===== src/rtl/apb_pkg.sv =====
// Shared types for the APB master bridge: FSM states, the held response record
// and the word-alignment helpers used when a command is accepted.
package apb_pkg;

  typedef enum logic [1:0] {
    IDLE   = 2'd0,
    SETUP  = 2'd1,
    ACCESS = 2'd2,
    RESP   = 2'd3
  } apb_mst_state_e;

  // APB data paths are at most 32 bits wide.
  localparam int APB_MAX_DATA_W = 32;

  // Byte-offset bits that must be zero for a legal word access.
  localparam logic [1:0] APB_ALIGN_MASK = 2'b11;

  typedef struct packed {
    logic [APB_MAX_DATA_W-1:0] rdata;
    logic                      slverr;
    logic                      timeout;
  } apb_rsp_t;

  localparam apb_rsp_t APB_RSP_NONE = '{rdata: '0, slverr: 1'b0, timeout: 1'b0};

  function automatic logic is_aligned(input logic [1:0] addr_lsb);
    return (addr_lsb & APB_ALIGN_MASK) == 2'b00;
  endfunction

  // Error responses never carry read data.
  function automatic apb_rsp_t rsp_error(input logic timed_out);
    apb_rsp_t rsp;
    rsp.rdata   = '0;
    rsp.slverr  = 1'b1;
    rsp.timeout = timed_out;
    return rsp;
  endfunction

endpackage


===== src/rtl/apb_master_bridge_if.sv =====
// Command, response and APB signal bundle for the bridge. The master modport is
// the bridge's view; the slave modport is the view of whatever surrounds it.
interface apb_master_bridge_if #(
  parameter int ADDR_W = 32,
  parameter int DATA_W = 32
);

  logic              cmd_valid;
  logic              cmd_ready;
  logic              cmd_write;
  logic [ADDR_W-1:0] cmd_addr;
  logic [DATA_W-1:0] cmd_wdata;

  logic              rsp_valid;
  logic              rsp_ready;
  logic [DATA_W-1:0] rsp_rdata;
  logic              rsp_slverr;
  logic              rsp_timeout;

  logic [ADDR_W-1:0] Paddr;
  logic              Pselx;
  logic              Penable;
  logic              Pwrite;
  logic [DATA_W-1:0] Pwdata;
  logic              Pready;
  logic              Pslverr;
  logic [DATA_W-1:0] Prdata;

  modport master (
    input  cmd_valid, cmd_write, cmd_addr, cmd_wdata,
    output cmd_ready,
    output rsp_valid, rsp_rdata, rsp_slverr, rsp_timeout,
    input  rsp_ready,
    output Paddr, Pselx, Penable, Pwrite, Pwdata,
    input  Pready, Pslverr, Prdata
  );

  modport slave (
    output cmd_valid, cmd_write, cmd_addr, cmd_wdata,
    input  cmd_ready,
    input  rsp_valid, rsp_rdata, rsp_slverr, rsp_timeout,
    output rsp_ready,
    input  Paddr, Pselx, Penable, Pwrite, Pwdata,
    output Pready, Pslverr, Prdata
  );

endinterface


===== src/rtl/apb_timeout_ctr.sv =====
// Counts ACCESS cycles that end without Pready and flags the cycle in which the
// wait budget runs out. TIMEOUT=0 removes the counter entirely.
module apb_timeout_ctr #(
  parameter int TIMEOUT = 16
) (
  input  logic clk,
  input  logic rst,
  input  logic clr,
  input  logic inc,
  output logic expired
);

  generate
    if (TIMEOUT == 0) begin : g_off
      logic w_unused;
      assign w_unused = &{1'b0, clk, rst, clr, inc};
      assign expired  = 1'b0;
    end else begin : g_on
      localparam int CNT_W = $clog2(TIMEOUT + 1);

      logic [CNT_W-1:0] r_count;

      always_ff @(posedge clk or posedge rst) begin
        if (rst) begin
          r_count <= '0;
        end else if (clr) begin
          r_count <= '0;
        end else if (inc) begin
          r_count <= r_count + CNT_W'(1);
        end
      end

      // r_count holds the number of earlier stalled ACCESS cycles, so the
      // TIMEOUT-th stalled cycle is the one that sees TIMEOUT-1.
      assign expired = inc && (r_count == CNT_W'(TIMEOUT - 1));
    end
  endgenerate

endmodule


===== src/rtl/apb_master_bridge.sv =====
// Single-beat APB requester: turns valid/ready commands into SETUP->ACCESS
// transfers and returns a held response, with a bounded wait on Pready.
module apb_master_bridge
  import apb_pkg::*;
#(
  parameter int ADDR_W  = 32,
  parameter int DATA_W  = 32,
  parameter int TIMEOUT = 16
) (
  input  logic                Pclk,
  input  logic                Prst,
  apb_master_bridge_if.master bus
);

  apb_mst_state_e    r_state;
  logic              r_cmd_ready;
  logic              r_rsp_valid;
  apb_rsp_t          r_rsp;
  logic [ADDR_W-1:0] r_paddr;
  logic              r_psel;
  logic              r_penable;
  logic              r_pwrite;
  logic [DATA_W-1:0] r_pwdata;

  logic w_to_clr;
  logic w_to_inc;
  logic w_to_expired;

  assign w_to_clr = (r_state == SETUP);
  assign w_to_inc = (r_state == ACCESS) && !bus.Pready;

  apb_timeout_ctr #(
    .TIMEOUT (TIMEOUT)
  ) u_timeout (
    .clk     (Pclk),
    .rst     (Prst),
    .clr     (w_to_clr),
    .inc     (w_to_inc),
    .expired (w_to_expired)
  );

  // NOTE: every register here uses non-blocking assignments so all of them
  // sample pre-edge values and the state/output updates land together.
  always_ff @(posedge Pclk or posedge Prst) begin
    if (Prst) begin
      r_state     <= IDLE;
      r_cmd_ready <= 1'b0;
      r_rsp_valid <= 1'b0;
      r_rsp       <= APB_RSP_NONE;
      r_paddr     <= '0;
      r_psel      <= 1'b0;
      r_penable   <= 1'b0;
      r_pwrite    <= 1'b0;
      r_pwdata    <= '0;
    end else begin
      case (r_state)
        IDLE: begin
          // cmd_ready is a register, so it rises one cycle after reset.
          if (bus.cmd_valid && r_cmd_ready) begin
            r_cmd_ready <= 1'b0;
            if (is_aligned(bus.cmd_addr[1:0])) begin
              r_paddr  <= bus.cmd_addr;
              r_pwrite <= bus.cmd_write;
              r_pwdata <= bus.cmd_wdata;
              r_psel   <= 1'b1;
              r_state  <= SETUP;
            end else begin
              r_rsp       <= rsp_error(1'b0);
              r_rsp_valid <= 1'b1;
              r_state     <= RESP;
            end
          end else begin
            r_cmd_ready <= 1'b1;
          end
        end

        SETUP: begin
          r_penable <= 1'b1;
          r_state   <= ACCESS;
        end

        ACCESS: begin
          if (bus.Pready) begin
            r_psel       <= 1'b0;
            r_penable    <= 1'b0;
            r_rsp.rdata  <= (r_pwrite || bus.Pslverr) ? '0 : APB_MAX_DATA_W'(bus.Prdata);
            r_rsp.slverr <= bus.Pslverr;
            r_rsp.timeout <= 1'b0;
            r_rsp_valid  <= 1'b1;
            r_state      <= RESP;
          end else if (w_to_expired) begin
            r_psel      <= 1'b0;
            r_penable   <= 1'b0;
            r_rsp       <= rsp_error(1'b1);
            r_rsp_valid <= 1'b1;
            r_state     <= RESP;
          end
        end

        RESP: begin
          if (bus.rsp_ready) begin
            r_rsp_valid <= 1'b0;
            r_cmd_ready <= 1'b1;
            r_state     <= IDLE;
          end
        end

        default: begin
          r_state <= IDLE;
        end
      endcase
    end
  end

  assign bus.cmd_ready   = r_cmd_ready;
  assign bus.rsp_valid   = r_rsp_valid;
  assign bus.rsp_rdata   = r_rsp.rdata[DATA_W-1:0];
  assign bus.rsp_slverr  = r_rsp.slverr;
  assign bus.rsp_timeout = r_rsp.timeout;
  assign bus.Paddr       = r_paddr;
  assign bus.Pselx       = r_psel;
  assign bus.Penable     = r_penable;
  assign bus.Pwrite      = r_pwrite;
  assign bus.Pwdata      = r_pwdata;

endmodule


===== src/flat_wrapper.sv =====
// flat-port wrapper written by rule: the top's interface ports become plain ports
module apb_master_bridge_flat import apb_pkg::*;
#(
  parameter int ADDR_W  = 32,
  parameter int DATA_W  = 32,
  parameter int TIMEOUT = 16
)
  (Pclk, Prst, bus_cmd_valid, bus_cmd_write, bus_cmd_addr, bus_cmd_wdata, bus_cmd_ready, bus_rsp_valid, bus_rsp_rdata, bus_rsp_slverr, bus_rsp_timeout, bus_rsp_ready, bus_Paddr, bus_Pselx, bus_Penable, bus_Pwrite, bus_Pwdata, bus_Pready, bus_Pslverr, bus_Prdata);
  apb_master_bridge_if #(.ADDR_W(ADDR_W), .DATA_W(DATA_W)) bus_i ();
  input  logic Pclk;
  input  logic Prst;
  input wire logic [$bits(bus_i.cmd_valid)-1:0] bus_cmd_valid;
  input wire logic [$bits(bus_i.cmd_write)-1:0] bus_cmd_write;
  input wire logic [$bits(bus_i.cmd_addr)-1:0] bus_cmd_addr;
  input wire logic [$bits(bus_i.cmd_wdata)-1:0] bus_cmd_wdata;
  output wire logic [$bits(bus_i.cmd_ready)-1:0] bus_cmd_ready;
  output wire logic [$bits(bus_i.rsp_valid)-1:0] bus_rsp_valid;
  output wire logic [$bits(bus_i.rsp_rdata)-1:0] bus_rsp_rdata;
  output wire logic [$bits(bus_i.rsp_slverr)-1:0] bus_rsp_slverr;
  output wire logic [$bits(bus_i.rsp_timeout)-1:0] bus_rsp_timeout;
  input wire logic [$bits(bus_i.rsp_ready)-1:0] bus_rsp_ready;
  output wire logic [$bits(bus_i.Paddr)-1:0] bus_Paddr;
  output wire logic [$bits(bus_i.Pselx)-1:0] bus_Pselx;
  output wire logic [$bits(bus_i.Penable)-1:0] bus_Penable;
  output wire logic [$bits(bus_i.Pwrite)-1:0] bus_Pwrite;
  output wire logic [$bits(bus_i.Pwdata)-1:0] bus_Pwdata;
  input wire logic [$bits(bus_i.Pready)-1:0] bus_Pready;
  input wire logic [$bits(bus_i.Pslverr)-1:0] bus_Pslverr;
  input wire logic [$bits(bus_i.Prdata)-1:0] bus_Prdata;
  assign bus_i.cmd_valid = bus_cmd_valid;
  assign bus_i.cmd_write = bus_cmd_write;
  assign bus_i.cmd_addr = bus_cmd_addr;
  assign bus_i.cmd_wdata = bus_cmd_wdata;
  assign bus_cmd_ready = bus_i.cmd_ready;
  assign bus_rsp_valid = bus_i.rsp_valid;
  assign bus_rsp_rdata = bus_i.rsp_rdata;
  assign bus_rsp_slverr = bus_i.rsp_slverr;
  assign bus_rsp_timeout = bus_i.rsp_timeout;
  assign bus_i.rsp_ready = bus_rsp_ready;
  assign bus_Paddr = bus_i.Paddr;
  assign bus_Pselx = bus_i.Pselx;
  assign bus_Penable = bus_i.Penable;
  assign bus_Pwrite = bus_i.Pwrite;
  assign bus_Pwdata = bus_i.Pwdata;
  assign bus_i.Pready = bus_Pready;
  assign bus_i.Pslverr = bus_Pslverr;
  assign bus_i.Prdata = bus_Prdata;
  apb_master_bridge #(.ADDR_W(ADDR_W), .DATA_W(DATA_W), .TIMEOUT(TIMEOUT)) u_core (.Pclk(Pclk), .Prst(Prst), .bus(bus_i));
endmodule

===== config.mk =====
export PLATFORM = ihp-sg13g2
export DESIGN_NAME = apb_master_bridge_flat
export DESIGN_NICKNAME = d
export VERILOG_FILES = /design/src/rtl/apb_pkg.sv /design/src/rtl/apb_master_bridge_if.sv /design/src/rtl/apb_timeout_ctr.sv /design/src/rtl/apb_master_bridge.sv /design/src/flat_wrapper.sv
export SDC_FILE = /design/constraint.sdc
export NUM_CORES = 1
export LEC_CHECK = 0
export BUFFER_PORTS_ARGS = -buffer_cell sg13g2_buf_2
export CAP_MARGIN = 20
export CORE_ASPECT_RATIO = 0.9
export CORE_MARGIN = 35
export CORE_UTILIZATION = 30
export CTS_BUF_LIST = sg13g2_buf_4
export DETAILED_ROUTE_END_ITERATION = 8
export SLEW_MARGIN = 25
export SYNTH_ARGS = -nofsm -noshare
export SYNTH_HDL_FRONTEND = slang
export SYNTH_HIERARCHICAL = 1
export SYNTH_SLANG_ARGS = --single-unit

===== constraint.sdc =====
create_clock -name Pclk -period 3.38 [get_ports Pclk]
set_clock_uncertainty 0.05 [all_clocks]
set_input_delay 0.169 -clock Pclk [delete_from_list [all_inputs] [get_ports Pclk]]
set_output_delay 0.169 -clock Pclk [all_outputs]
set_load 0.03 [all_outputs]

===== ihp-sg13g2_excerpts/config.mk =====
# From ihp-sg13g2/config.mk (excerpt)
# The design's config.mk overrides what is set with ?=.
export DONT_USE_CELLS += \
sg13g2_lgcp_1 \
sg13g2_sighold \
sg13g2_slgcp_1 \
sg13g2_dfrbp_2
export IO_PLACER_V ?= Metal2
export IO_PLACER_H ?= Metal3
export CORE_MARGIN ?= 17.5
export PLACE_DENSITY ?= 0.65
export MIN_ROUTING_LAYER    ?= Metal2
export MAX_ROUTING_LAYER    ?= Metal5

===== ihp-sg13g2_excerpts/tech.lef =====
# From ihp-sg13g2/lef/sg13g2_tech.lef (excerpt)
LAYER Metal1
  TYPE ROUTING ;
  DIRECTION HORIZONTAL ;
  PITCH 0.42 ;
  WIDTH 0.16 ;
END Metal1
LAYER Metal2
  TYPE ROUTING ;
  DIRECTION VERTICAL ;
  PITCH 0.48 ;
  WIDTH 0.20 ;
END Metal2
LAYER Metal3
  TYPE ROUTING ;
  DIRECTION HORIZONTAL ;
  PITCH 0.42 ;
  WIDTH 0.20 ;
END Metal3
LAYER Metal4
  TYPE ROUTING ;
  DIRECTION VERTICAL ;
  PITCH 0.48 ;
  WIDTH 0.20 ;
END Metal4
LAYER Metal5
  TYPE ROUTING ;
  DIRECTION HORIZONTAL ;
  PITCH 0.42 ;
  WIDTH 0.20 ;
END Metal5
# From ihp-sg13g2/lef/sg13g2_stdcell.lef (excerpt)
SITE CoreSite
  CLASS CORE ;
  SIZE 0.48 BY 3.78 ;
END CoreSite

===== ihp-sg13g2_excerpts/setRC.tcl =====
# From ihp-sg13g2/setRC.tcl (excerpt)
# Resistance in kohm and capacitance in pF, per um of wire. Final timing uses extracted values instead.
set_layer_rc -layer Metal2 -resistance 2.53519E-03 -capacitance 1.69121E-04
set_layer_rc -layer Metal3 -resistance 1.54329E-03 -capacitance 1.82832E-04
set_layer_rc -layer Metal4 -resistance 6.31424E-04 -capacitance 1.66454E-04
set_layer_rc -layer Metal5 -resistance 6.84051E-04 -capacitance 8.57431E-05
set_wire_rc -signal -resistance 2.07259E-03 -capacitance 1.73072E-04
set_wire_rc -clock -resistance 2.48603E-03 -capacitance 1.44812E-04

===== ihp-sg13g2_excerpts/cells.lib =====
/* Parts of the Liberty data used for synthesis and timing (excerpt, values as in the source).
   Cells: for some kinds of gate, the type with the most instances after synthesis of the first run.
   It also covers part of the worst setup path after layout of the first run. Delay tables are given
   for some arcs of that path, cut to the rows and columns near its slews and loads. Everything else
   is left out. */
/* ihp-sg13g2/lib/sg13g2_stdcell_typ_1p20V_25C.lib */
library (sg13g2_stdcell_typ_1p20V_25C) {
  delay_model : table_lookup;
  capacitive_load_unit (1,pf);
  leakage_power_unit : "1pW";
  time_unit : "1ns";
  voltage_unit : "1V";
  nom_temperature : 25;
  nom_voltage : 1.2;
  operating_conditions (sg13g2_stdcell_typ_1p20V_25C) {
    process : 1;
    temperature : 25;
    voltage : 1.2;
  }
  lu_table_template (TIMING_DELAY_7x7ds1) {
    variable_1 : input_net_transition;
    variable_2 : total_output_net_capacitance;
  }
  cell (sg13g2_buf_1) {
    area : 7.2576;
    pin (X) {
      direction : "output";
      function : "A";
      timing () {
        related_pin : "A";
        timing_sense : positive_unate;
        timing_type : combinational;
        cell_fall (TIMING_DELAY_7x7ds1) {
          index_1 ("0.0186, 0.0966, 0.174");
          index_2 ("0.001, 0.0234, 0.039");
          values ( \
            "0.0526983, 0.107891, 0.142774", \
            "0.0854813, 0.142136, 0.177085", \
            "0.105421, 0.163464, 0.198522" \
          );
        }
      }
    }
    pin (A) {
      direction : "input";
      capacitance : 0.00226339;
      rise_capacitance : 0.00229273;
      fall_capacitance : 0.00223405;
    }
  }
  cell (sg13g2_dfrbpq_1) {
    area : 48.9888;
    cell_leakage_power : 510.516;
    pin (Q) {
      direction : "output";
      function : "IQ";
      timing () {
        related_pin : "CLK";
        timing_sense : non_unate;
        timing_type : rising_edge;
        cell_rise (TIMING_DELAY_7x7ds1) {
          index_1 ("0.0186, 0.0966");
          index_2 ("0.001, 0.0234");
          values ( \
            "0.156312, 0.221556", \
            "0.193883, 0.259702" \
          );
        }
      }
    }
    pin (CLK) {
      direction : "input";
      capacitance : 0.00276968;
      rise_capacitance : 0.00296935;
      fall_capacitance : 0.00253673;
    }
    pin (D) {
      direction : "input";
      capacitance : 0.00141962;
      rise_capacitance : 0.00140953;
      fall_capacitance : 0.00142972;
    }
    pin (RESET_B) {
      direction : "input";
      capacitance : 0.00508666;
      rise_capacitance : 0.00509659;
      fall_capacitance : 0.00507838;
    }
    ff (IQ,IQN) {
      clear : "RESET_B'";
      clocked_on : "CLK";
      next_state : "D";
    }
  }
  cell (sg13g2_inv_1) {
    area : 5.4432;
    pin (Y) {
      direction : "output";
      function : "!(A)";
      timing () {
        related_pin : "A";
        timing_sense : negative_unate;
        timing_type : combinational;
        cell_rise (TIMING_DELAY_7x7ds1) {
          index_1 ("0.0186, 0.0966");
          index_2 ("0.001, 0.0234, 0.039");
          values ( \
            "0.0205647, 0.0848969, 0.128137", \
            "0.0398334, 0.127379, 0.172342" \
          );
        }
      }
    }
    pin (A) {
      direction : "input";
      capacitance : 0.00286745;
      rise_capacitance : 0.0029192;
      fall_capacitance : 0.00281571;
    }
  }
  cell (sg13g2_mux2_1) {
    area : 18.144;
    cell_leakage_power : 246.339;
    pin (X) {
      direction : "output";
      function : "(!S*A0)+(S*A1)";
    }
    pin (A0) {
      direction : "input";
      capacitance : 0.00278055;
      rise_capacitance : 0.00282301;
      fall_capacitance : 0.00273808;
    }
    pin (A1) {
      direction : "input";
      capacitance : 0.00288461;
      rise_capacitance : 0.0029269;
      fall_capacitance : 0.00284232;
    }
    pin (S) {
      direction : "input";
      capacitance : 0.00505031;
      rise_capacitance : 0.00509659;
      fall_capacitance : 0.00500403;
    }
  }
  cell (sg13g2_nand2b_1) {
    area : 9.072;
    pin (Y) {
      direction : "output";
      function : "!(!A_N*B)";
      timing () {
        related_pin : "B";
        timing_sense : negative_unate;
        timing_type : combinational;
        cell_fall (TIMING_DELAY_7x7ds1) {
          index_1 ("0.0186, 0.0966");
          index_2 ("0.001, 0.0234");
          values ( \
            "0.0378554, 0.132506", \
            "0.0611691, 0.167966" \
          );
        }
      }
    }
    pin (A_N) {
      direction : "input";
      capacitance : 0.00224218;
      rise_capacitance : 0.0022721;
      fall_capacitance : 0.00221226;
    }
    pin (B) {
      direction : "input";
      capacitance : 0.00302537;
      rise_capacitance : 0.00314371;
      fall_capacitance : 0.00290704;
    }
  }
  cell (sg13g2_nor2_1) {
    area : 7.2576;
    pin (Y) {
      direction : "output";
      function : "!(A+B)";
      timing () {
        related_pin : "B";
        timing_sense : negative_unate;
        timing_type : combinational;
        cell_rise (TIMING_DELAY_7x7ds1) {
          index_1 ("0.0186, 0.0966");
          index_2 ("0.001, 0.0234, 0.039");
          values ( \
            "0.0354437, 0.167884, 0.257977", \
            "0.0583183, 0.203188, 0.293381" \
          );
        }
      }
    }
    pin (A) {
      direction : "input";
      capacitance : 0.00304068;
      rise_capacitance : 0.00301218;
      fall_capacitance : 0.00306918;
    }
    pin (B) {
      direction : "input";
      capacitance : 0.00291906;
      rise_capacitance : 0.00299277;
      fall_capacitance : 0.00284534;
    }
  }
  cell (sg13g2_o21ai_1) {
    area : 9.072;
    cell_leakage_power : 126.64;
    pin (Y) {
      direction : "output";
      function : "!((A1+A2)*B1)";
      timing () {
        related_pin : "A2";
        timing_sense : negative_unate;
        timing_type : combinational;
        cell_rise (TIMING_DELAY_7x7ds1) {
          index_1 ("0.0966, 0.174");
          index_2 ("0.001, 0.0234, 0.039");
          values ( \
            "0.0878974, 0.251992, 0.359716", \
            "0.108542, 0.286795, 0.394957" \
          );
        }
      }
    }
    pin (A1) {
      direction : "input";
      capacitance : 0.00337155;
      rise_capacitance : 0.00346418;
      fall_capacitance : 0.00327892;
    }
    pin (A2) {
      direction : "input";
      capacitance : 0.0033406;
      rise_capacitance : 0.00352754;
      fall_capacitance : 0.00315366;
    }
    pin (B1) {
      direction : "input";
      capacitance : 0.00320963;
      rise_capacitance : 0.00329962;
      fall_capacitance : 0.00311964;
    }
  }
  cell (sg13g2_or3_1) {
    area : 12.7008;
    pin (X) {
      direction : "output";
      function : "(A+B+C)";
      timing () {
        related_pin : "C";
        timing_sense : positive_unate;
        timing_type : combinational;
        cell_fall (TIMING_DELAY_7x7ds1) {
          index_1 ("0.174, 0.3294, 0.6408");
          index_2 ("0.001, 0.0234");
          values ( \
            "0.164365, 0.241043", \
            "0.199386, 0.278259", \
            "0.247848, 0.333104" \
          );
        }
      }
    }
    pin (A) {
      direction : "input";
      capacitance : 0.00259423;
      rise_capacitance : 0.00260481;
      fall_capacitance : 0.00258366;
    }
    pin (B) {
      direction : "input";
      capacitance : 0.00252763;
      rise_capacitance : 0.00256438;
      fall_capacitance : 0.00249088;
    }
    pin (C) {
      direction : "input";
      capacitance : 0.00240308;
      rise_capacitance : 0.00249939;
      fall_capacitance : 0.00230678;
    }
  }
}

The excerpt's cells in the synthesized netlist of the first run:

Instances and area
* dfrbpq_1: number 110, total area 5388.8 µm²
* o21ai_1: number 71, total area 644.1 µm²
* mux2_1: number 63, total area 1143.1 µm²
* buf_1: number 12, total area 87.1 µm²
* nor2_1: number 10, total area 72.6 µm²
* inv_1: number 6, total area 32.7 µm²
* nand2b_1: number 3, total area 27.2 µm²
* or3_1: number 1, total area 12.7 µm²
* types not in the excerpt (18): number 84, total area 941.6 µm²
* all cells: number 360, total area 8349.8 µm²

Slew, load and delay along the final worst setup path of the first run:

With extracted wires. A load is pins plus wire; the timer also models wire resistance, so a delay can differ from the table's value at that load.

* path type: flip-flop to flip-flop
* clock arrival at the launching flip-flop: 0.2979 ns

Arcs
* dfrbpq_1: timing arc CLK -> Q, edge in and out rise -> rise, wire delay to the input 0.0000 ns, input slew 0.0497 ns, fanout 5, load 0.0192 pF, cell delay 0.2245 ns
* nand2b_1: timing arc B -> Y, edge in and out rise -> fall, wire delay to the input 0.0002 ns, input slew 0.0856 ns, fanout 2, load 0.0079 pF, cell delay 0.0900 ns
* nor2_1: timing arc B -> Y, edge in and out fall -> rise, wire delay to the input 0.0000 ns, input slew 0.0628 ns, fanout 4, load 0.0182 pF, cell delay 0.1554 ns
* nand4_1: timing arc D -> Y, edge in and out rise -> fall, wire delay to the input 0.0001 ns, input slew 0.1668 ns, fanout 3, load 0.0138 pF, cell delay 0.2310 ns
* or3_1: timing arc C -> X, edge in and out fall -> fall, wire delay to the input 0.0001 ns, input slew 0.1840 ns, fanout 2, load 0.0083 pF, cell delay 0.1916 ns
* inv_1: timing arc A -> Y, edge in and out fall -> rise, wire delay to the input 0.0001 ns, input slew 0.0511 ns, fanout 3, load 0.0106 pF, cell delay 0.0603 ns
* nor2_1: timing arc B -> Y, edge in and out rise -> fall, wire delay to the input 0.0000 ns, input slew 0.0549 ns, fanout 5, load 0.0228 pF, cell delay 0.0932 ns
* buf_1: timing arc A -> X, edge in and out fall -> fall, wire delay to the input 0.0002 ns, input slew 0.0826 ns, fanout 7, load 0.0344 pF, cell delay 0.1603 ns
* buf_1: timing arc A -> X, edge in and out fall -> fall, wire delay to the input 0.0005 ns, input slew 0.1120 ns, fanout 7, load 0.0276 pF, cell delay 0.1555 ns
* buf_1: timing arc A -> X, edge in and out fall -> fall, wire delay to the input 0.0004 ns, input slew 0.0918 ns, fanout 8, load 0.0327 pF, cell delay 0.1606 ns
* o21ai_1: timing arc A2 -> Y, edge in and out fall -> rise, wire delay to the input 0.0003 ns, input slew 0.1070 ns, fanout 1, load 0.0062 pF, cell delay 0.1289 ns
* o21ai_1: timing arc A2 -> Y, edge in and out rise -> fall, wire delay to the input 0.0001 ns, input slew 0.1046 ns, fanout 1, load 0.0036 pF, cell delay 0.0762 ns

* arrival time: 2.0274 ns
* required time: 3.5048 ns
* path slack: 1.4774 ns

==> results of run 1 <==
## worst min path at each step
stage | start | to | slack (ns)
global placement | u_core/bus.Paddr[0]$_DFFE_PP0P_ | u_core/bus.Paddr[0]$_DFFE_PP0P_ | 0.22
floorplan | bus_Prdata[0] | u_core/bus.rsp_rdata[0]$_DFFE_PP0P_ | 0.22
detailed placement | u_core/bus.Paddr[1]$_DFFE_PP0P_ | u_core/bus.Paddr[1]$_DFFE_PP0P_ | 0.22
finish | bus_Pready | u_core/bus.rsp_timeout$_DFFE_PP0P_ | 0.05
CTS | bus_Prdata[2] | u_core/bus.rsp_rdata[2]$_DFFE_PP0P_ | 0.002
global route | bus_Pready | u_core/bus.rsp_timeout$_DFFE_PP0P_ | 0.01
## per-stage QoR
step	power, W	cell area [um2]	setup WS, ns	instances
after global placement	0.00457	10300	1.60	589
final	0.00509	12100	1.48	704
after floorplan	0.00385	8350	1.15	360
after global routing	0.00533	12100	1.32	704
after CTS	0.00512	12000	1.50	699
after detailed placement	0.00461	10300	1.51	589
## area by class of cell
type,instances,share of cell area [%]
clock inverters,2,0.0899
multi-input cells,212,21.4
inverters,6,0.270
repair buffers,357,31.7
flip-flops and latches,110,44.5
clock buffers,17,2.04
## cells in the mapped netlist (2+ instances only)
cell | number | share of area [%]
o21ai_1 | 71 | 7.7
nand4_1 | 34 | 4.4
or2_1 | 2 | 0.22
nor2_1 | 10 | 0.87
nand2b_1 | 3 | 0.33
nor2b_1 | 6 | 0.65
buf_8 | 4 | 1.1
mux2_1 | 63 | 14
a22oi_1 | 2 | 0.26
a21oi_1 | 4 | 0.43
nand2_1 | 2 | 0.17
dfrbpq_1 | 110 | 65
xnor2_1 | 2 | 0.35
nand3_1 | 2 | 0.22
a21o_1 | 2 | 0.30
nand3b_1 | 2 | 0.30
inv_1 | 6 | 0.39
xor2_1 | 2 | 0.35
buf_2 | 15 | 1.6
buf_1 | 12 | 1.0
## metal layers
metal	vias to the layer above	GRT usage [%]	wire length, um
Metal1	2072	-	-
Metal2	1999	14.3	13800
Metal3	65	9.63	11500
Metal4	2	0	474
Metal5	-	0	6
## worst reg2reg max path, stage delays in order, from the launching register on
cell	delay [ns]
dfrbpq_1	0.22
nand2b_1	0.09
nor2_1	0.16
nand4_1	0.23
or3_1	0.19
inv_1	0.06
nor2_1	0.09
buf_1	0.16
buf_1	0.16
buf_1	0.16
o21ai_1	0.13
o21ai_1	0.08
## repair_timing
item / 4_1_cts / 5_1_grt
hold buffers: 91 / 5
hold endpoints to repair: 91 / 5
setup buffers: 0 / 0
## logic make-up after synthesis
| logic type | synth area share (%) |
|---|---|
| flip-flops | 64.5 |
| multiplexers | 13.7 |
| AND/OR/NAND/NOR | 7.82 |
| AO/OA/AOI/OAI | 8.89 |
| buffers and inverters | 4.37 |
| XOR/XNOR | 0.695 |
## power by group through the flow
stage / sequential [W] / clock, W / combinational (W)
floorplan: 0.00333 / 0 / 0.000514
global placement: 0.00284 / 0 / 0.00173
detailed placement: 0.00286 / 0 / 0.00175
CTS: 0.00284 / 0.000470 / 0.00181
global route: 0.00288 / 0.000512 / 0.00193
finish: 0.00283 / 0.000451 / 0.00181
## state kept, by name, summed over array words and instances (netlist names)
| register | cells |
|---|---|
| u_core/bus.Paddr | 32 |
| u_core/bus.Pwdata | 32 |
| u_core/bus.rsp_rdata | 32 |
| u_core/u_timeout/g_on.r_count | 5 |
| u_core/r_state | 2 |
| u_core/bus.Penable | 1 |
| u_core/bus.Pselx | 1 |
| u_core/bus.Pwrite | 1 |
| u_core/bus.cmd_ready | 1 |
| u_core/bus.rsp_slverr | 1 |
| u_core/bus.rsp_timeout | 1 |
| u_core/bus.rsp_valid | 1 |
==> flow_summary.ini, run 1 <==
[run_status]
outcome = finished, violations left
violations = fanout limit

[synth]
synth_fp_nets = 463
yosys_warnings = 5
netlist_instances = 360
synth_area_mm2 = 0.00835
yosysSeqAreaShare_pct = 64.5
synth_cell_type_count = 26
synth_flop_cell = dfrbpq_1
ys_seq_elements = 110
syn_avg_cell_area_um2 = 23.2

[grt]
antenna_found_initial = 0
grt_overflow = 0
grt_max_degree = 17
grt_pass1_vias = 4484
grt_pass1_wl_um = 35900
grt.total_usage_pct = 5.86

[final_layout]
final_common_cell = buf_2
area_delta_synth_final_pct = 45.0
insertedDiodeCount = 0
multiInputGateArea_mm2 = 0.00260
drive_gt1_share_pct = 31.7
nNetsFinal = 807
layout_common_cells = 205 x buf_2, 110 x dfrbpq_1, 96 x dlygate4sd3_1
final_util_pct = 44.5
fillCellCount = 1542
register_area_mm2 = 0.00539

[sta]
drv_fanout = 1
hold_ws_ns = 0.0465
finalHoldViolCount = 0
timing.fmax_mhz = 526
finalCriticalPeriod_ns = 1.90
setup_tns_ns = 0
rsz0062_at_grt = no
setup_violations = 0
worst_pin_slew_ns = 0.333
maxSlewHeadroom_pct = 86.7
min_period_over_period_pct = 56.3
drv_slew = 0

[worst_setup_path]
critical_path_buf_inv_count = 4
rr_worst_depth = 11
cp_top_family = simple AND/OR/NAND/NOR gates
crit_type = flip-flop to flip-flop
start_kind = flip-flop
cp.depth = 11
crit_required_ns = 3.50
crit_slowest_cell = nand4_1
crit_path_end = u_core/bus.rsp_rdata[31]$_DFFE_PP0P_
cpPeakStageDelay_ns = 0.23
reg2reg_to = u_core/bus.rsp_rdata[31]$_DFFE_PP0P_
cp_cell_sequence = nand2b_1, nor2_1, nand4_1, or3_1, inv_1, nor2_1, buf_1, buf_1, buf_1, o21ai_1, o21ai_1
reg2reg_slack_ns = 1.48
reg2reg_from = u_core/r_state[1]$_DFFE_PP0P_
critPathCaptureType = flip-flop
critPathMostFrequentCell = buf_1
crit_start = u_core/r_state[1]$_DFFE_PP0P_
worstPathArrival_ns = 2.03
cp_max_fo = 8

[hold_path]
min_path_type = input pin to flip-flop
whs_path_depth = 3

[clock_network]
cts-root-buf = buf_4
clk_pin_slew_worst_paths_ns = 0.06
cts_max_level = 4
clk_latency_ns = 0.30
cts_sinks = 110
cts_resized = 0
cts_buffers = 17
cts_tree = built
clk_path_buf_depth = 2

[route]
wl_per_cell_um = 36.6
vias = 4138
finalWirelength_um = 25800
drc = 0
first_pass_iters = 4
via_per_inst = 5.88
ant_nets = 0
dr.first_iter.drc_count = 197

[floorplanning]
nWellTaps = 0
core_mm2 = 0.0272
die_area_mm2 = 0.0561
rows = 41
initial_core_util_pct = 30.7
die_w_um = 246
die_h_um = 228
pin_count = 206

[pwr]
intPower_w = 0.00347
power_frac_clock_pct = 8.9
powerDensity_mw_per_mm2 = 421
p_leak_nw = 1050
ir_drop_mv = 3.87
comb_power_share_pct = 35.5
seqPwrFrac_pct = 55.6
power.switching_w = 0.00162
switching_share_pct = 31.8

[placement]
dp_hpwl_um = 20500
gp_congestion = 0.594
portBuffers = 205

[flow_run]
cap_violations = 0
Note: power is estimated with default switching activity, not from simulation.
==> run 2: changes to the inputs <==
==> constraint.sdc (replaced) <==
create_clock -name Pclk -period 1.55 [get_ports Pclk]
set_clock_uncertainty 0.05 [all_clocks]
set_input_delay 0.0775 -clock Pclk [delete_from_list [all_inputs] [get_ports Pclk]]
set_output_delay 0.0775 -clock Pclk [all_outputs]
set_load 0.03 [all_outputs]
==> run 2 against run 1 <==
  * The flow still finishes with violations (fanout limit)
  * First-iteration DRC count fell by 7.1%
  * Routed wire length rose by 0.38%
  * Sequential share of layout area fell by 1.1 points
  * Critical path type unchanged
  * Fmax rose by 31%
  * Worst setup slack got worse by 1.4 ns
  * Register-to-register slack got worse by 1.4 ns
  * Sequential power rose by 120%
  * Flip-flop and latch count did not move
  * Clock-buffer cell count did not move
==> flow_summary.ini, run 2 (synthesis results as in run 1) <==
[worst_setup_path]
crit_slowest_cell = dfrbpq_2
cpPeakStageDelay_ns = 0.21
cp_cell_sequence = nand2b_1, nor2_2, nand4_1, or3_1, inv_2, nor2_1, buf_1, o21ai_1, o21ai_1
crit_type = flip-flop to flip-flop
critical_path_buf_inv_count = 2
start_kind = flip-flop
crit_required_ns = 1.69
critPathMostFrequentCell = o21ai_1
cp_max_fo = 8
critPathCaptureType = flip-flop
worstPathArrival_ns = 1.59
cp_top_family = simple AND/OR/NAND/NOR gates

[placement]
dp.cells = 601
gp_congestion = 0.593
portBuffers = 205
dp_hpwl_um = 20500

[final_layout]
instances_no_fill = 733
final_common_cell = buf_2
nNetsFinal = 823
layout_common_cells = 219 x buf_2, 108 x dfrbpq_1, 100 x dlygate4sd3_1
area_delta_synth_final_pct = 48.8
final_util_pct = 45.6
drive_gt1_share_pct = 33.6
insertedDiodeCount = 0
fillCellCount = 1533

[clock_network]
cts_setup_buffers = 0
cts-root-buf = buf_4
cts_sinks = 110
clk_path_buf_depth = 2
cts_tree = built
clk_latency_ns = 0.30
cts_max_level = 4
clk_pin_slew_worst_paths_ns = 0.06
cts_buffers = 17

[hold_path]
min_path_type = input pin to flip-flop

[sta]
drv_slew = 0
timing.fmax_mhz = 686
finalCriticalPeriod_ns = 1.46
finalHoldViolCount = 0
setup_violations = 0
worst_pin_slew_ns = 0.330
maxSlewHeadroom_pct = 86.9
rsz0062_at_grt = yes
min_period_over_period_pct = 94.0
drv_fanout = 1

[grt]
grt_pass1_vias = 4489
antenna_found_initial = 0
grt_overflow = 0
grt_pass1_wl_um = 36700
grt.total_usage_pct = 5.98
grt_max_degree = 17

[route]
via_per_inst = 5.68
first_pass_iters = 4
dr.first_iter.drc_count = 183
wl_metal3_um = 11600
drt-metal2-wl_um = 14000
vias = 4163
wl_per_cell_um = 35.3
ant_nets = 0
topRoutingLayerUsed = Metal4
wl_metal4_um = 233
finalWirelength_um = 25900
drc = 0

[floorplanning]
die_h_um = 228
die_area_mm2 = 0.0561
rows = 41
initial_core_util_pct = 30.7
pin_count = 206
die_w_um = 246
core_mm2 = 0.0272
nWellTaps = 0

[flow_run]
cap_violations = 0

[pwr]
powerDensity_mw_per_mm2 = 906
ir_drop_mv = 8.06
power_w = 0.0113
p_leak_nw = 1030

[run_status]
violations = fanout limit
outcome = finished, violations left
-- run 2: cell count changes in the layout (fill, tap and decap cells not counted), moves of 3 or more --
cell | previous run | this run
buf_2 | 205 | 219
inv_1 | 8 | 19
buf_1 | 56 | 50
dlygate4sd3_1 | 96 | 100
buf_8 | 0 | 3
-- run 2: final timing paths --
check,start,endpoint,slack [ns],cells past startpoint
max reg2reg,u_core/r_state[0]$_DFFE_PP0P_,u_core/bus.rsp_rdata[23]$_DFFE_PP0P_,0.09,9
min,bus_cmd_addr[1],u_core/bus.rsp_slverr$_DFFE_PP0P_,0.1,4
min in group asynchronous,Prst,u_core/u_timeout/g_on.r_count[2]$_DFFE_PP0P_,0.41,3
max,u_core/r_state[0]$_DFFE_PP0P_,u_core/bus.rsp_rdata[23]$_DFFE_PP0P_,0.09,9
max in group asynchronous,Prst,u_core/bus.Pwdata[16]$_DFFE_PP0P_,0.64,5
min reg2reg,u_core/bus.Paddr[1]$_DFFE_PP0P_,u_core/bus.Paddr[1]$_DFFE_PP0P_,0.23,1
-- run 2: through the flow --
stage	hold slack [ns]	setup slack, ns	TNS (ns)	area, um2
2_1_floorplan	0.133	0.0146	0	8470
3_3_place_gp	0.205	0.166	0	10400
3_5_place_dp	0.205	0.115	0	10500
4_1_cts	0.0125	0.0998	0	12400
5_1_grt	0.0747	-0.00445	-0.00719	12400
6_report	0.0977	0.0926	0	12400
-- run 2: layer usage --
layer / vias up / track usage (%)
Metal4: 0 / 0.0848
Metal5: - / 0
Metal1: 2127 / -
Metal3: 50 / 9.83
Metal2: 1986 / 14.5
-- run 2: worst register-to-register path, delay by kind of cell (launching register included) --
kind	cells	stage delay, ns
and+or+nand+nor	5	0.67
DFF	1	0.21
AOI/OAI and AO/OA	2	0.20
buffers and inverters	2	0.20
-- run 2: repair_timing --
item | CTS | global route
hold buffers | 99 | 1
setup endpoints to repair | 0 | 9
hold endpoints to repair | 101 | 5
gates resized for setup | 0 | 3
-- run 2: where the power goes --
group / total, W / switching [W] / internal [W]
clock network: 0.00107 / 0.000634 / 0.000432
registers: 0.00618 / 0.000510 / 0.00567
logic: 0.00401 / 0.00245 / 0.00156
-- run 2: layout make-up --
class                   count  area, um2  area share, %
flip-flops and latches    110       5390           43.4
repair buffers            373       4070           32.7
multi-input cells         212       2600           20.9
clock buffers              17        247           1.99
clock inverters            15       81.6          0.657
inverters                   6       36.3          0.292
==> run 3: changes to the inputs <==
--- a/config.mk
+++ b/config.mk
@@ -10,7 +10,7 @@
 export CORE_ASPECT_RATIO = 0.9
 export CORE_MARGIN = 35
 export CORE_UTILIZATION = 30
-export CTS_BUF_LIST = sg13g2_buf_4
+export CTS_BUF_LIST = sg13g2_buf_16
 export DETAILED_ROUTE_END_ITERATION = 8
 export SLEW_MARGIN = 25
 export SYNTH_ARGS = -nofsm -noshare
==> run 3 against run 2 <==
  * Routed wire length is essentially flat
  * Cell count shrank 0.55%
  * Clock power grew 130%
  * Largest power group unchanged
  * Final area grew 3.7%
  * The flow still finishes with violations (fanout limit)
  * Via count is essentially flat
  * Hold slack lost 0.038 ns
  * Die area is the same
==> flow_summary.ini, run 3 (synthesis results as in run 1) <==
[run_status]
outcome = finished, violations left
violations = fanout limit

[sta]
timing.fmax_mhz = 700
drv_slew = 0
maxSlewHeadroom_pct = 87.5
rsz0062_at_grt = no
worst_pin_slew_ns = 0.313
finalCriticalPeriod_ns = 1.43
hold_ws_ns = 0.0597
setup_tns_ns = 0
setup_violations = 0
min_period_over_period_pct = 92.2
drv_fanout = 1
finalHoldViolCount = 0

[floorplanning]
rows = 41
initial_core_util_pct = 30.7
die_w_um = 246
die_h_um = 228
pin_count = 206
core_mm2 = 0.0272
nWellTaps = 0
die_area_mm2 = 0.0561

[final_layout]
final_common_cell = buf_2
drive_gt1_share_pct = 33.7
insertedDiodeCount = 0
nNetsFinal = 819
fillCellCount = 1491
layout_common_cells = 219 x buf_2, 108 x dfrbpq_1, 96 x dlygate4sd3_1
area_delta_synth_final_pct = 54.3

[worst_setup_path]
cp_max_fo = 8
crit_type = flip-flop to flip-flop
reg2reg_to = u_core/bus.rsp_rdata[23]$_DFFE_PP0P_
reg2reg_slack_ns = 0.12
cpPeakStageDelay_ns = 0.19
reg2reg_from = u_core/r_state[0]$_DFFE_PP0P_
critPathCaptureType = flip-flop
worstPathArrival_ns = 1.47
cp_top_family = simple AND/OR/NAND/NOR gates
start_kind = flip-flop
critPathMostFrequentCell = o21ai_1
crit_required_ns = 1.59
rr_worst_depth = 9
critical_path_buf_inv_count = 2
crit_slowest_cell = dfrbpq_2
cp_cell_sequence = nand2b_1, nor2_2, nand4_1, or3_1, inv_2, nor2_1, buf_1, o21ai_1, o21ai_1

[clock_network]
clk_path_buf_depth = 2
cts_buffers = 17
cts_max_level = 4
cts_sinks = 110
clk_latency_ns = 0.22
clk_pin_slew_worst_paths_ns = 0.03
cts_setup_buffers = 0
cts_tree = built
cts-root-buf = buf_16

[route]
drt-metal2-wl_um = 13700
wl_metal4_um = 505
wl_metal3_um = 11700
via_per_inst = 5.71
dr.first_iter.drc_count = 183
vias = 4165
wl_per_cell_um = 35.5
ant_nets = 0
topRoutingLayerUsed = Metal4
first_pass_iters = 4
drc = 0
finalWirelength_um = 25900

[grt]
grt_max_degree = 17
grt_pass1_vias = 4457
grt.total_usage_pct = 5.95
grt_overflow = 0
grt_pass1_wl_um = 36300
antenna_found_initial = 0

[placement]
gp_congestion = 0.593
portBuffers = 205
dp_hpwl_um = 20500

[hold_path]
min_path_type = input pin to flip-flop
worstHoldEndpoint = u_core/r_state[1]$_DFFE_PP0P_
whs_path_depth = 3
min_from = bus_rsp_ready

[flow_run]
cap_violations = 0

[pwr]
p_leak_nw = 1020
powerDensity_mw_per_mm2 = 982
ir_drop_mv = 10.0
-- run 3: changes by cell type in the layout (fill, tap and decap cells not counted) --
cell	change
buf_4	-17
buf_16	+17
dlygate4sd3_1	-4
-- run 3: tightest hold or removal path: cells and delay by family --
kind / cells / cell delay [ns]
AND/OR/NAND/NOR: 1 / 0.09
buffers and inverters: 1 / 0.06
AO/OA/AOI/OAI: 1 / 0.06
-- run 3: area by class of cell --
| type | count | area, um2 | area share (%) |
|---|---|---|---|
| Clock inverter | 15 | 81.6 | 0.634 |
| Multi-Input combinational cell | 212 | 2600 | 20.2 |
| Sequential cell | 110 | 5390 | 41.9 |
| Inverter | 6 | 36.3 | 0.282 |
| Timing Repair Buffer | 369 | 4000 | 31.1 |
| Clock buffer | 17 | 771 | 5.99 |
-- run 3: per-layer routing --
layer | vias up | track usage, %
Metal5 | - | 0
Metal4 | 0 | 0.0694
Metal3 | 80 | 9.76
Metal2 | 1969 | 14.5
Metal1 | 2116 | -
-- run 3: worst max path at each step --
| stage | start | endpoint | slack, ns | cells after the start |
|---|---|---|---|---|
| global placement | u_core/r_state[0]$_DFFE_PP0P_ | u_core/r_state[0]$_DFFE_PP0P_ | 0.17 | 9 |
| floorplan | u_core/r_state[0]$_DFFE_PP0P_ | u_core/bus.rsp_rdata[10]$_DFFE_PP0P_ | 0.01 | 13 |
| finish | u_core/r_state[0]$_DFFE_PP0P_ | u_core/bus.rsp_rdata[23]$_DFFE_PP0P_ | 0.12 | 9 |
| detailed placement | u_core/r_state[0]$_DFFE_PP0P_ | u_core/bus.rsp_rdata[31]$_DFFE_PP0P_ | 0.12 | 9 |
| global route | u_core/r_state[0]$_DFFE_PP0P_ | u_core/bus.rsp_rdata[23]$_DFFE_PP0P_ | 0.01 | 9 |
| CTS | u_core/r_state[0]$_DFFE_PP0P_ | u_core/r_state[0]$_DFFE_PP0P_ | 0.11 | 9 |
-- run 3: what timing repair did --
| action | 4_1_cts | 5_1_grt |
|---|---|---|
| setup endpoints to repair | 0 | 8 |
| endpoints found under the hold margin | 95 | 1 |
| hold buffers | 95 | 1 |
| resized for setup | 0 | 3 |
-- run 3: where the power goes --
group	total (W)	switching, W	internal, W
logic	0.00400	0.00245	0.00155
registers	0.00621	0.000506	0.00570
clock network	0.00245	0.000836	0.00161
total	0.0127	0.00379	0.00887
-- run 3: metrics by stage --
step                total power, W  worst slack (ns)  instances  area [um2]  utilization, %
floorplan                  0.00847            0.0146        360        8470               -
global placement            0.0100             0.166        600       10400            38.4
detailed placement          0.0101             0.115        601       10500            38.4
CTS                         0.0127             0.115        728       12900            47.2
global route                0.0132            0.0112        729       12900            47.3
finish                      0.0127             0.122        729       12900            47.3
